--- src/rtl/store_pkg.sv ---
// Shared encodings for the sub-word store path: store-op codes, FSM states and the alignment check.
package store_pkg;

    localparam logic [1:0] SOP_SW  = 2'b00;
    localparam logic [1:0] SOP_SH  = 2'b01;
    localparam logic [1:0] SOP_SB  = 2'b10;
    localparam logic [1:0] SOP_RSV = 2'b11;

    typedef enum logic [2:0] {
        ST_IDLE,
        ST_RD,
        ST_WAIT,
        ST_WR,
        ST_ERR
    } state_e;

    // True when the store's low address bits do not match its natural alignment.
    function automatic logic misaligned(input logic [1:0] sop, input logic [1:0] addr_lo);
        return ((sop == SOP_SH) && addr_lo[0]) || ((sop == SOP_SW) && (addr_lo != 2'b00));
    endfunction

endpackage

--- src/rtl/sub_word_store_lane_merge.sv ---
// Byte-lane merge: replaces the lanes selected by the store op and address in the old memory word.
module lane_merge
    import store_pkg::*;
(
    input  logic [31:0] old_word_i,
    input  logic [31:0] data_i,
    input  logic [1:0]  addr_lo_i,
    input  logic [1:0]  sop_i,
    output logic [31:0] merged_o
);

    logic [3:0] be;

    always_comb begin
        be = 4'b0000;
        case (sop_i)
            SOP_SW:  be = 4'b1111;
            SOP_SH:  be = addr_lo_i[1] ? 4'b1100 : 4'b0011;
            SOP_SB:  be = 4'b0001 << addr_lo_i;
            default: be = 4'b0000;
        endcase
    end

    // Each lane picks the data byte that lands on it: SB replicates byte 0, SH repeats the half.
    generate
        for (genvar gi = 0; gi < 4; gi++) begin : g_lane
            logic [7:0] src;
            assign src = (sop_i == SOP_SB) ? data_i[7:0] :
                         (sop_i == SOP_SH) ? data_i[8*(gi%2) +: 8] :
                                             data_i[8*gi +: 8];
            assign merged_o[8*gi +: 8] = be[gi] ? src : old_word_i[8*gi +: 8];
        end
    endgenerate

endmodule

--- src/rtl/sub_word_store.sv ---
// Sub-word store unit: SW/SH/SB into a word-only memory via read-modify-write, one request at a time.
// Optional build macro MISALIGN_TRAP_EN turns misaligned SH/SW into an error completion.
module sub_word_store
    import store_pkg::*;
#(
    parameter int ADDR_W = 32
) (
    input  logic              clk,
    input  logic              reset,
    input  logic              req_valid,
    output logic              req_ready,
    input  logic [ADDR_W-1:0] req_addr,
    input  logic [31:0]       req_wdata,
    input  logic [1:0]        SOp,
    output logic [ADDR_W-1:0] mem_addr,
    output logic              mem_rd_en,
    input  logic [31:0]       mem_rdata,
    output logic              mem_wr_en,
    output logic [31:0]       mem_wdata,
    output logic              done,
    output logic              err
);

    state_e            state_q, state_d;
    logic [ADDR_W-1:0] addr_q, addr_d;
    logic [31:0]       wdata_q, wdata_d;
    logic [1:0]        sop_q, sop_d;
    logic [31:0]       merged;
    logic              accept;
    logic              trap;

    lane_merge u_lane_merge (
        .old_word_i (mem_rdata),
        .data_i     (wdata_q),
        .addr_lo_i  (addr_q[1:0]),
        .sop_i      (sop_q),
        .merged_o   (merged)
    );

`ifdef MISALIGN_TRAP_EN
    assign trap = misaligned(SOp, req_addr[1:0]);
`else
    assign trap = 1'b0;
`endif

    assign accept = req_valid && req_ready;

    always_comb begin
        state_d = state_q;
        addr_d  = addr_q;
        wdata_d = wdata_q;
        sop_d   = sop_q;
        case (state_q)
            ST_IDLE: begin
                if (accept) begin
                    addr_d  = req_addr;
                    wdata_d = req_wdata;
                    sop_d   = SOp;
                    if ((SOp == SOP_RSV) || trap) begin
                        state_d = ST_ERR;
                    end else if (SOp == SOP_SW) begin
                        state_d = ST_WR;
                    end else begin
                        state_d = ST_RD;
                    end
                end
            end
            ST_RD:   state_d = ST_WAIT;
            ST_WAIT: begin
                // Merged word replaces the raw data so WR drives it straight out.
                wdata_d = merged;
                state_d = ST_WR;
            end
            ST_WR:   state_d = ST_IDLE;
            ST_ERR:  state_d = ST_IDLE;
            default: state_d = ST_IDLE;
        endcase
    end

    always_ff @(posedge clk) begin
        if (!reset) begin
            state_q <= ST_IDLE;
            addr_q  <= '0;
            wdata_q <= '0;
            sop_q   <= '0;
        end else begin
            state_q <= state_d;
            addr_q  <= addr_d;
            wdata_q <= wdata_d;
            sop_q   <= sop_d;
        end
    end

    // Every output is forced low while reset is held, even before the reset edge.
    assign req_ready = reset && (state_q == ST_IDLE);
    assign mem_rd_en = reset && (state_q == ST_RD);
    assign mem_wr_en = reset && (state_q == ST_WR);
    assign done      = mem_wr_en;
    assign err       = reset && (state_q == ST_ERR);
    assign mem_addr  = reset ? {addr_q[ADDR_W-1:2], 2'b00} : '0;
    assign mem_wdata = reset ? wdata_q : '0;

endmodule

--- config.mk ---
export PLATFORM = ihp-sg13g2
export DESIGN_NAME = sub_word_store
export DESIGN_NICKNAME = d
export VERILOG_FILES = /design/src/rtl/store_pkg.sv /design/src/rtl/sub_word_store_lane_merge.sv /design/src/rtl/sub_word_store.sv
export SDC_FILE = /design/constraint.sdc
export NUM_CORES = 1
export LEC_CHECK = 0
export ABC_AREA = 1
export BUFFER_PORTS_ARGS = -buffer_cell sg13g2_buf_2
export CAP_MARGIN = 5
export CORE_MARGIN = 25
export CORE_UTILIZATION = 35
export CTS_CLUSTER_SIZE = 8
export DETAILED_ROUTE_END_ITERATION = 12
export PLACE_DENSITY_LB_ADDON = 0.3
export SETUP_SLACK_MARGIN = 0.1
export SKIP_CTS_REPAIR_TIMING = 1
export SLEW_MARGIN = 20
export SYNTH_ARGS = -nofsm -noshare
export SYNTH_HDL_FRONTEND = slang
export SYNTH_SLANG_ARGS = --single-unit
--- constraint.sdc ---
create_clock -name clk -period 1.3 [get_ports clk]
set_clock_uncertainty 0.15 [all_clocks]
set_input_delay 0.065 -clock clk [delete_from_list [all_inputs] [get_ports clk]]
set_output_delay 0.065 -clock clk [all_outputs]
set_load 0.03 [all_outputs]
# After elaboration in Yosys (flattened, before gate mapping)
# Cells that the tools add are included.
[op_classes] n_reduce_logical=14 n_div=0 n_eq_ne=12 n_bitwise=0 mux=19 add_sub_neg=0 shift=1 n_lt_le_gt_ge=0 n_mul=0
[op_table] operator="$mux 32" count=3
[op_table] operator="$mux 8" count=9
[op_table] operator="$pmux 32 s2" count=1
[op_table] operator="$pmux 4 s3" count=1
[op_table] operator="$reduce_and 3->1" count=4
[op_table] operator="$pmux 3 s3" count=1
[op_table] operator="$ne 4x4->1 const B" count=2
[op_table] operator="$eq 3x2->1 const B" count=2
[op_table] operator="$mux 3" count=2
[op_table] operator="$logic_and 1x1->1" count=5
[op_table] operator="$eq 2x2->1 const B" count=2
[op_table] operator="$logic_not 2->1" count=2
[op_table] operator="$mux 4" count=1
[op_table] operator="$ne 2x2->1 const B" count=2
[op_table] operator="$shl 1x2->4 const A" count=1
[op_table] operator="$eq 3x1->1 const B" count=1
[op_table] operator="$eq 3x3->1 const B" count=1
[op_table] operator="$logic_not 3->1" count=1
[op_table] operator="$ne 3x3->1 const B" count=1
[op_table] operator="$eq 2x1->1 const B" count=1
[op_table] operator="$mux 2" count=1
[op_table] operator="$reduce_and 2->1" count=1
[op_table] operator="$reduce_bool 2->1" count=1
[word_totals] latch_bits=0 memories=0 romBits=0 in_bits=101 ram_bits=0 ff_bits=69

# Longest topological paths before layout
# Gate-level depths: netlist of run 1.
[depth] ltp_word=5 ltp_mapped=10 mapped_depth_nobuf=9

# By module
# From an unflattened synthesis of run 1, not the netlist that was laid out.
[hier_totals] hier_cells=748 area_unflattened_um2=8799.8
[modules_own_cells] module="sub_word_store" instances=1 area_per_inst_um2=7255.8 cells_per_inst=554
[modules_own_cells] module="lane_merge" instances=1 area_per_inst_um2=1544.1 cells_per_inst=194

# Least setup slack after synthesis of run 1
# No wires, ideal clock.
[synth_timing] path_kind="input to output" from="in reset" to="out mem_wr_en" required_ns=1.085 path_buffers=3 cell_stages=5 arrival_time_ns=1.073 slack_ns=0.012 cell_sequence="buf_8 -> inv_2 -> buf_1 -> nor4_1 -> buf_1"
[synth_between] elab_chain_cells=1
[synth_rtl] item="from (decl)" line="sub_word_store.sv:9" rtl="input logic reset,"
[synth_rtl] item="$logic_and 1x1->1" line="sub_word_store.sv:97" rtl="assign mem_wr_en = reset && (state_q == ST_WR);"
[synth_rtl] item="to (decl)" line="sub_word_store.sv:18" rtl="output logic mem_wr_en,"
# No other way between the ends.

# Worst setup path after layout of run 1
[layout_timing] from="reg state_q[2]" to="reg wdata_q[16]"
[layout_between] elab_chain_cells=5
[layout_rtl] item="from (decl)" line="sub_word_store.sv:24" rtl="state_e state_q, state_d;"
[layout_rtl] item="from (signal assigned)" line="sub_word_store.sv:87" rtl="state_q <= state_d;"
[layout_rtl] item="$logic_not 3->1" line="sub_word_store.sv:53, sub_word_store.sv:95"
[layout_rtl] item="$logic_and 1x1->1" line="sub_word_store.sv:95" rtl="assign req_ready = reset && (state_q == ST_IDLE);"
[layout_rtl] item="$logic_and 1x1->1" line="sub_word_store.sv:46" rtl="assign accept = req_valid && req_ready;"
[layout_rtl] item="$ne 2x2->1 (no source line)"
[layout_rtl] item="$reduce_and 3->1 (no source line)"
[layout_rtl] item="to (signal assigned)" line="sub_word_store.sv:89" rtl="wdata_q <= wdata_d;"
[layout_rtl] item="to (decl)" line="sub_word_store.sv:26" rtl="logic [31:0] wdata_q, wdata_d;"
# Parallel ways exist; a longest one is shown, timed or not.
# A chain may end at the register's enable or synchronous reset.

==> results of run 1 <==
## through the flow
step           setup slack, ns  std cells  setup TNS (ns)  utilization  cell area, µm²
2_1_floorplan            0.110        668               0            -            8380
3_3_place_gp            0.0460        859               0        0.451            9930
3_5_place_dp            0.0410        859               0        0.451            9930
4_1_cts                -0.0185        887         -0.0365        0.488           10700
5_1_grt                -0.0173        994         -0.0195        0.583           12800
6_report                0.0848        994               0        0.583           12800
## report_power, final
group | switching, mW | internal (mW)
Clock | 0.766 | 1.86
Sequential | 0.103 | 3.23
Combinational | 0.859 | 0.753
## cell type report
class                           instances  area share
Clock buffer                           17      0.0584
Clock inverter                         11     0.00467
Inverter                               90      0.0412
Multi-Input combinational cell        401       0.282
Sequential cell                        69       0.264
Tie cell                               71      0.0402
Timing Repair Buffer                  335       0.310
## logic make-up (layout without fill, tap and decap cells)
kind of cell	Yosys count	count (layout)	synth area share
and+or+nand+nor	306	306	0.328
other	2	71	0.00184
buffers and inverters	127	453	0.125
DFF	69	69	0.429
AOI/OAI and AO/OA	95	95	0.116
## tightest hold or removal path: stages
cell and delay, ns:
buf_2 0.06, inv_1 0.03, o21ai_1 0.08, nor2_1 0.09
nor3_2 0.05
## synthesized netlist by cell type (5+ instances only)
cell type,n,area share
nor3_2,7,0.015
nor3_1,6,0.0069
nor2_1,29,0.027
buf_1,12,0.011
nand2b_1,21,0.024
inv_2,5,0.0046
o21ai_1,52,0.060
nand2_2,20,0.028
inv_1,82,0.057
nor2b_1,9,0.010
a21oi_2,8,0.015
buf_2,13,0.015
nand2b_2,8,0.015
buf_8,9,0.027
dfrbpq_1,69,0.43
a21oi_1,31,0.036
nand3_1,45,0.052
nand2_1,155,0.14
## worst paths after layout
check	start	to	slack, ns	depth (start not counted)
hold / removal	mem_rdata[7]	wdata_q[7]$_SDFFE_PN0P_	-0.04	5
setup / recovery	state_q[2]$_SDFFE_PN0P_	wdata_q[16]$_SDFFE_PN0P_	0.08	8
hold reg to reg	addr_q[17]$_SDFFE_PN0P_	addr_q[17]$_SDFFE_PN0P_	0.15	2
setup reg to reg	state_q[2]$_SDFFE_PN0P_	wdata_q[16]$_SDFFE_PN0P_	0.08	8
## cells in the final DEF (no fill, tap or decap), drive strengths merged, types with 2 or more instances in the layout
| cell | Yosys | final |
|---|---|---|
| a21oi | 39 | 39 |
| a22oi | 4 | 4 |
| buf | 37 | 253 |
| dfrbpq | 69 | 69 |
| dlygate4sd3 | 0 | 99 |
| inv | 90 | 101 |
| nand2 | 175 | 175 |
| nand2b | 29 | 29 |
| nand3 | 45 | 45 |
| nor2 | 31 | 31 |
| nor2b | 9 | 9 |
| nor3 | 13 | 13 |
| o21ai | 52 | 52 |
| tiehi | 1 | 69 |
| tielo | 1 | 2 |
## flip-flops by register name, indices dropped and copies added (netlist names)
register,flops
addr_q,32
sop_q,2
wdata_q,32
state_q,3
## per-layer routing
layer   track usage  vias to the layer above  share of wire
Metal5            0                        -              0
Metal2        0.167                     2163           0.55
Metal3        0.109                       91           0.41
Metal4            0                        0          0.032
Metal1            -                     2617              -
==> results.md, run 1 <==
- Outcome: finished, violations left
- Failing checks: hold timing, fanout limit
- CTS Buf Count: 17
- CP Class: reg2reg
- Synthesized area: 7870 µm²
- Clk slew on worst S/H paths: 0.03 ns
- Pins over their fanout limit: 1
- Largest net degree at the start of global routing: 17
- CTS root buffer: buf_8
- Fillcell total: between 1000 and 1500
- Gpl congestion: 0.580
- Leakage: 685 nW
- RSZ-0062 raised after global routing: true
- Vias: 4871
- Drt drc: 0
- Initial antenna violation count: 0
- N_diodes: 0
- Worst hold path type: in2reg
- Worst-Skew Late Latency: 0.29 ns
- Ys flop type: dfrbpq_1
- Number of global-route vias before repair: 4475
- Global-route wire length before repair: between 20000 and 30000 µm
- Register area share after synthesis: 0.429
- IO Count: 170
- Layout net count: 1086
- Share of layout cells above drive strength 1: 0.303
- Max Clk Rate: 0.823 GHz
- Cell Chain, Critical Path: nor2_2 > nand2_2 > inv_2 > o21ai_1 > nand2_2 > buf_8 > a21oi_1 > a21oi_1
- Antenna-violating nets left: 0
- P&R area growth vs syn: 62.9%
- Final Hold Viols: 2
- Cell Pwr Density: about 590 nW/µm²
- CP bufs+invs: 2
- Critical Path End Type: flop
- Clock buffer depth: 2
- Max VDD drop: 0.0133 V
- CTS tree: built
- Max Transition Viols Final: 0
- Avg Inst Size Synth: 13.1 µm²
- Critical path launch point type: flop
- DR WL/cell: 23.5 µm
- Period utilization: 0.935
- CTS sink count: 69
- YS warnings: 1
- Library cells used by synthesis: 29
- Die H: ~200 µm
- Max Cap Viol: 0
- Htree depth: 4
- Post-DP HPWL: 17300 µm
- Die Area: about 40000 µm²
- Die X: 200 µm
- DRT Wirelength: 23400 µm
- Worst slew pin tran: 0.289 ns
- Metal2 wire length: 13000 µm
- # setup viols final: 0
- Arrival @ worst endpoint: 1.23 ns
- I/O Buffers: approximately 170
- Row cnt: 39
- Worst Path Required: 1.32 ns
- Metal3 Wirelength: 9690 µm
- Total power: about 7.6 mW
- CP delay by family, top: simple AND/OR/NAND/NOR gates
- Crit-path slowest cell: dfrbpq_2
- Fin crit period: 1.22 ns
- Via/cell ratio: 4.90
- WHS: -0.0376 ns
- Area of the multi-input gates: 3620 µm²
- Initial core utilization: 0.358
- Core area: between 20000 and 25000 µm²
- Initial DRC count: about 230
- Mapped Cells: 599
- Tap cells: 0
- Max stage delay on crit path: 0.18 ns
- Wire length on Metal4: 737 µm
- GRT overflow: 0
- Worst-path fanout max: 7
- First-pass DRT Iterations: 4
- Storage cell area: 3390 µm²
- Slew margin rel.: 0.885
- GR Util All Layers: 0.0676
- Yosys reg bits: 69
Note: power is estimated with default switching activity, not from simulation.
==> inputs of run 2 (changes only) <==
--- a/config.mk
+++ b/config.mk
@@ -5,7 +5,7 @@
 export SDC_FILE = /design/constraint.sdc
 export NUM_CORES = 1
 export LEC_CHECK = 0
-export ABC_AREA = 1
+export ABC_AREA = 0
 export BUFFER_PORTS_ARGS = -buffer_cell sg13g2_buf_2
 export CAP_MARGIN = 5
 export CORE_MARGIN = 25
==> run 2 against run 1 <==
  * The flow finishes with violations (fanout limit, setup timing)
  * Clock power hardly changed
  * Global-route usage is 0.092 points higher
  * First-iteration DRC count up 6.8%
  * Largest power group unchanged
==> results.md, run 2 <==
- Die X: 195 µm (was 200 µm)
- GR Util All Layers: 0.0686 (was 0.0676)
- First-pass DRT Iterations: 4 (unchanged)
- Grt Metal4 use: 0.000912 (was 0)
- Layout net count: 924 (was 1086)
- Worst-path fanout max: 7 (unchanged)
- Max Transition Viols Final: 0 (unchanged)
- Failing checks: fanout limit, setup timing (was hold timing, fanout limit)
- Count leader, synth: dfrbpq_1 (was nand2_1)
- Arrival @ worst endpoint: 1.39 ns (was 1.23 ns)
- CTS Buf Count: 17 (unchanged)
- P&R area growth vs syn: 70.4% (was 62.9%)
- Synth top cells by count: dfrbpq_1 (69), mux2_1 (61), and2_1 (56) (was nand2_1 (155), inv_1 (82), dfrbpq_1 (69))
- Number of global-route vias before repair: 3941 (was 4475)
- Routing usage on Metal3: 0.106 (was 0.109)
- Register area share after synthesis: 0.459 (was 0.429)
- Die Area: 38000 µm² (was 40000 µm²)
- Critical path launch point type: flop (unchanged)
- Vias: 4229 (was 4871)
- I/O Buffers: 167 (unchanged)
- CP Class: reg2reg (unchanged)
- Yosys reg bits: 69 (unchanged)
- RSZ-0062 raised after global routing: true (unchanged)
- DRT Wirelength: 22800 µm (was 23400 µm)
- Clk slew on worst S/H paths: 0.03 ns (about the same)
- Initial antenna violation count: 0 (unchanged)
- Synthesized area: 7360 µm² (was 7870 µm²)
- Via/cell ratio: 5.08 (was 4.90)
- Pins over their fanout limit: 1 (unchanged)
- Slew margin rel.: 0.919 (was 0.885)
- Worst Path Required: 1.33 ns (was 1.32 ns)
- Max Clk Rate: 0.735 GHz (was 0.823 GHz)
- CTS root buffer: buf_8 (unchanged)
- Critical Path Start: sop_q[0]$_SDFFE_PN0P_ (was state_q[2]$_SDFFE_PN0P_)
- Final Hold Viols: 0 (was 2)
- Area of the multi-input gates: 3500 µm² (was 3620 µm²)
- Fin crit period: 1.36 ns (was 1.22 ns)
- Storage cell area: 3390 µm² (about the same)
- Ys flop type: dfrbpq_1 (unchanged)
- Cell taking the most area after synthesis: dfrbpq_1 (unchanged)
- Cell Pwr Density: 578 nW/µm² (was 591 nW/µm²)
- Worst hold path type: in2reg (unchanged)
- Initial core utilization: 0.364 (was 0.358)
- Drt drc: 0 (unchanged)
- Mapped Cells: 428 (was 599)
- Outcome: finished, violations left (unchanged)
- Max Cap Viol: 0 (unchanged)
- Dpl ws: -0.0592 ns (was 0.0410 ns)
- Fillcell total: 1001 (was 1197)
- Tap cells: 0 (unchanged)
- Hold path startpoint: req_wdata[7] (was mem_rdata[7])
- Global-route wire length before repair: 28800 µm (was 29900 µm)
- Row cnt: 37 (was 39)
- Library cells used by synthesis: 29 (unchanged)
- Post-DP HPWL: 16500 µm (was 17300 µm)
- Die H: 195 µm (was 200 µm)
- Htree depth: 4 (unchanged)
- Synth top area share: 0.459 (was 0.429)
- Initial DRC count: 250 (was 234)
- Metal2 GRT Util: 0.174 (was 0.167)
- CTS sink count: 69 (unchanged)
- N_diodes: 0 (unchanged)
- YS warnings: 1 (unchanged)
- GRT overflow: 0 (unchanged)
- Largest regs: addr_q: 32 flops, wdata_q: 32 flops, state_q: 3 flops (unchanged)
- Final worst setup slack: -0.0607 ns (was 0.0848 ns)
- Max VDD drop: 0.00434 V (was 0.0133 V)
- # setup viols final: 5 (was 0)
- Leakage: 603 nW (was 685 nW)
- Most common cell after layout, fill and taps aside: buf_2 (unchanged)
- IO Count: 170 (unchanged)
- Top cells by area, synth: dfrbpq_1 (46%), mux2_1 (15%), and2_1 (6.9%) (was dfrbpq_1 (43%), nand2_1 (14%), o21ai_1 (6.0%))
- Most used routing layer: Metal2 (unchanged)
- Largest net degree at the start of global routing: 17 (unchanged)
- WHS: 0.00553 ns (was -0.0376 ns)
- Critical Path End Type: flop (unchanged)
- Reg2Reg Launch Point: sop_q[0]$_SDFFE_PN0P_ (was state_q[2]$_SDFFE_PN0P_)
- Share of layout cells above drive strength 1: 0.315 (was 0.303)
- Period utilization: 1.05 (was 0.935)
- Worst-Skew Late Latency: 0.29 ns (about the same)
- DR WL/cell: 27.4 µm (was 23.5 µm)
- Core area: 20200 µm² (was 22000 µm²)
- Worst slew pin tran: 0.204 ns (was 0.289 ns)
- Clock buffer depth: 2 (unchanged)
- Most frequent cells in the layout: buf_2 (184), dlygate4sd3_1 (99), tiehi (69) (was buf_2 (182), nand2_1 (153), dlygate4sd3_1 (99))
- Antenna-violating nets left: 0 (unchanged)
- Gpl congestion: 0.560 (was 0.580)
- CTS tree: built (unchanged)
- Avg Inst Size Synth: 17.2 µm² (was 13.1 µm²)
==> run 2: cell count changes in the layout (fill, tap and decap cells not counted), sizes merged, moves of 6 or more <==
cell and delta:
inv -72, buf +10, o21ai -22, nand3 -43
and3 +13, nor4 +8, nand2 -130, a21o +16
mux2 +61, nor2b -6, a21oi -13, and2 +55
nor2 -22, nand2b -13
==> run 2: logic make-up (layout without fill, tap and decap cells) <==
logic type | after synthesis | after routing | share of synthesized area
flops | 69 | 69 | 0.459
other cells | 2 | 71 | 0.00197
compound gates | 74 | 74 | 0.102
simple gates | 166 | 166 | 0.209
mux | 61 | 61 | 0.150
buf+inv | 56 | 391 | 0.0776
==> run 2: path summary, 6_finish.rpt <==
check / to / slack (ns) / cells after the start
hold / removal: wdata_q[7]$_SDFFE_PN0P_ / 0.006 / 4
setup reg to reg: wdata_q[7]$_SDFFE_PN0P_ / -0.06 / 8
hold reg to reg: wdata_q[31]$_SDFFE_PN0P_ / 0.18 / 2
setup / recovery: wdata_q[7]$_SDFFE_PN0P_ / -0.06 / 8
==> run 2: area by class of cell <==
class,count,area share
multi-input cells,301,0.279
clock buffers,17,0.0597
repair buffers,345,0.337
flip-flops and latches,69,0.270
clock inverters,11,0.00477
tie cells,71,0.0411
inverters,18,0.00781
==> run 2: power by group <==
group          switching (mW)  internal [mW]  total [mW]
Combinational           0.599          0.795        1.39
Clock                   0.785           1.86        2.65
Sequential             0.0702           3.13        3.20
Total                    1.45           5.79        7.25
==> run 2: critical path: stages (launching register included) <==
cell and delay, ns:
dfrbpq_2 0.21, or2_1 0.12, nand2_1 0.07, a221oi_1 0.19, buf_2 0.15, buf_1 0.07
buf_1 0.07, mux2_1 0.15, and2_1 0.07
==> run 2: layer usage <==
layer | wire [µm] | vias up
Metal5 | 13 | -
Metal4 | 768 | 2
Metal3 | 8880 | 95
Metal2 | 13100 | 1909
Metal1 | - | 2223
==> run 2: per-stage QoR <==
step                utilization  total power, mW  instances  area (µm²)  TNS, ns
floorplan                     -             3.88        497        7860        0
global placement          0.466             4.19        679        9410   -0.209
detailed placement        0.466             4.21        679        9410   -0.248
CTS                       0.506             6.89        707       10200   -0.272
global route              0.621             7.50        832       12500   -0.789
finish                    0.621             7.25        832       12500   -0.124
==> inputs of run 3 (changes only) <==
--- a/config.mk
+++ b/config.mk
@@ -12,7 +12,6 @@
 export CORE_UTILIZATION = 35
 export CTS_CLUSTER_SIZE = 8
 export DETAILED_ROUTE_END_ITERATION = 12
-export PLACE_DENSITY_LB_ADDON = 0.3
 export SETUP_SLACK_MARGIN = 0.1
 export SKIP_CTS_REPAIR_TIMING = 1
 export SLEW_MARGIN = 20
==> run 3 against run 2 <==
  * The flow finishes with violations (hold timing, fanout limit)
  * Highest routed layer unchanged
  * Setup slack better by 0.073 ns
  * Largest power group unchanged
  * Clock-buffer cell count unchanged
  * Die area unchanged
  * Sequential cell count unchanged
  * First-iteration DRC count down 2.8%
  * Critical endpoint is now wdata_q[20]$_SDFFE_PN0P_
==> results.md, run 3 (synthesis results as in run 2) <==
- Outcome: finished, violations left (unchanged)
- Failing checks: hold timing, fanout limit (was fanout limit, setup timing)
- Clock buffer depth: 2 (unchanged)
- RSZ-0062 raised after global routing: true (unchanged)
- First-pass DRT Iterations: 4 (unchanged)
- Vias: 4152 (was 4229)
- Max VDD drop: 0.00721 V (was 0.00434 V)
- CTS root buffer: buf_8 (unchanged)
- Clk slew on worst S/H paths: 0.03 ns (about the same)
- Global-route wire length before repair: 29400 µm (was 28800 µm)
- Fin crit period: 1.29 ns (was 1.36 ns)
- Largest net degree at the start of global routing: 17 (unchanged)
- Post-Layout Cell Count: 818 (was 832)
- N_diodes: 0 (unchanged)
- P&R area growth vs syn: 67.1% (was 70.4%)
- Critical Path End Type: flop (unchanged)
- Layout net count: 910 (was 924)
- Htree depth: 4 (unchanged)
- CTS Buf Count: 17 (unchanged)
- CP Class: reg2reg (unchanged)
- Number of global-route vias before repair: 3939 (was 3941)
- Tap cells: 0 (unchanged)
- Row cnt: 37 (unchanged)
- Dpl ws: -0.0526 ns (was -0.0592 ns)
- GRT overflow: 0 (unchanged)
- GR Util All Layers: 0.0697 (was 0.0686)
- Die H: 195 µm (unchanged)
- Final worst setup slack: 0.0121 ns (was -0.0607 ns)
- Pins over their fanout limit: 1 (unchanged)
- DRT Wirelength: 22500 µm (was 22800 µm)
- CTS tree: built (unchanged)
- Metal3 Wirelength: 8930 µm (was 8880 µm)
- Via/cell ratio: 5.08 (about the same)
- IO Count: 170 (unchanged)
- Arrival @ worst endpoint: 1.32 ns (was 1.39 ns)
- Fillcell total: 1015 (was 1001)
- Largest regs: addr_q: 32 flops, wdata_q: 32 flops, state_q: 3 flops (unchanged)
- Placed insts: 683 (was 679)
- Wire length on Metal4: 1170 µm (was 768 µm)
- Final Hold Viols: 2 (was 0)
- Max Cap Viol: 0 (unchanged)
- Initial DRC count: 243 (was 250)
- Slew margin rel.: 0.898 (was 0.919)
- Drt drc: 0 (unchanged)
- Initial antenna violation count: 0 (unchanged)
- Metal2 wire length: 12400 µm (was 13100 µm)
- Max Transition Viols Final: 0 (unchanged)
- Most common cell after layout, fill and taps aside: buf_2 (unchanged)
- Share of layout cells above drive strength 1: 0.322 (was 0.315)
- Antenna-violating nets left: 0 (unchanged)
- Gpl congestion: 0.558 (was 0.560)
- Die Area: 38000 µm² (unchanged)
- Worst-path fanout max: 7 (unchanged)
- Most frequent cells in the layout: buf_2 (176), dlygate4sd3_1 (98), tiehi (69) (was buf_2 (184), dlygate4sd3_1 (99), tiehi (69))
- Worst slew pin tran: 0.255 ns (was 0.204 ns)
- Critical path launch point type: flop (unchanged)
- Worst Path Required: 1.34 ns (was 1.33 ns)
- # setup viols final: 0 (was 5)
- DR WL/cell: 27.5 µm (was 27.4 µm)
- Leakage: 613 nW (was 603 nW)
- Worst-Skew Late Latency: 0.30 ns (was 0.29 ns)
- Cell Pwr Density: 583 nW/µm² (was 578 nW/µm²)
- Initial core utilization: 0.364 (unchanged)
- CTS sink count: 69 (unchanged)
- Die X: 195 µm (unchanged)
- Core area: 20200 µm² (unchanged)
- I/O Buffers: 167 (unchanged)
- Worst hold path type: in2reg (unchanged)
- Post-DP HPWL: 16600 µm (was 16500 µm)
- WHS: -0.0338 ns (was 0.00553 ns)
- Max Clk Rate: 0.776 GHz (was 0.735 GHz)
- Period utilization: 0.991 (was 1.05)
[run 3: cell types whose count changed in the layout (fill, tap and decap cells not counted), sizes merged]
| cell | before | now |
|---|---|---|
| buf | 263 | 250 |
| dlygate4sd3 | 99 | 98 |
[run 3: stage by stage]
step / total power [mW] / hold slack [ns] / setup TNS (ns) / util / area, µm²
global placement: 4.19 / 0.0844 / -0.00394 / 0.467 / 9440
finish: 7.17 / -0.0338 / 0 / 0.609 / 12300
global route: 7.42 / -0.00806 / -0.321 / 0.609 / 12300
detailed placement: 4.21 / 0.0867 / -0.0750 / 0.467 / 9440
CTS: 6.88 / -0.231 / -0.199 / 0.507 / 10200
floorplan: 3.88 / 0.00547 / 0 / - / 7860
[run 3: worst paths after layout]
check,startpoint,end,slack (ns),cells past startpoint
worst max register to register,sop_q[0]$_SDFFE_PN0P_,wdata_q[20]$_SDFFE_PN0P_,0.01,6
worst min register to register,wdata_q[31]$_SDFFE_PN0P_,wdata_q[31]$_SDFFE_PN0P_,0.16,2
worst min-delay path,reset,addr_q[19]$_SDFFE_PN0P_,-0.03,3
worst max-delay path,sop_q[0]$_SDFFE_PN0P_,wdata_q[20]$_SDFFE_PN0P_,0.01,6
[run 3: critical path, cell delays in order, from the launching register on]
cell	delay, ns
dfrbpq_2	0.21
o21ai_1	0.16
a21oi_2	0.17
buf_2	0.14
nor3_1	0.15
nor4_2	0.09
a21o_1	0.11
[run 3: area by class of cell]
cell class                      count  area [µm²]  share of cell area
Sequential cell                    69        3390               0.276
Inverter                           18        98.0             0.00797
Tie cell                           71         515              0.0419
Clock inverter                     11        59.9             0.00487
Multi-Input combinational cell    301        3560               0.289
Timing Repair Buffer              331        3930               0.320
Clock buffer                       17         749              0.0609
[run 3: power by group]
group	total (mW)	internal, mW	switching (mW)
Combinational	1.32	0.724	0.593
Clock	2.65	1.87	0.786
Sequential	3.20	3.13	0.0721
[run 3: metal layers]
metal | vias up | GRT usage | part of all wire
Metal5 | - | 0 | 0.00027
Metal1 | 2197 | - | -
Metal2 | 1836 | 0.177 | 0.55
Metal3 | 117 | 0.109 | 0.40
Metal4 | 2 | 0 | 0.052
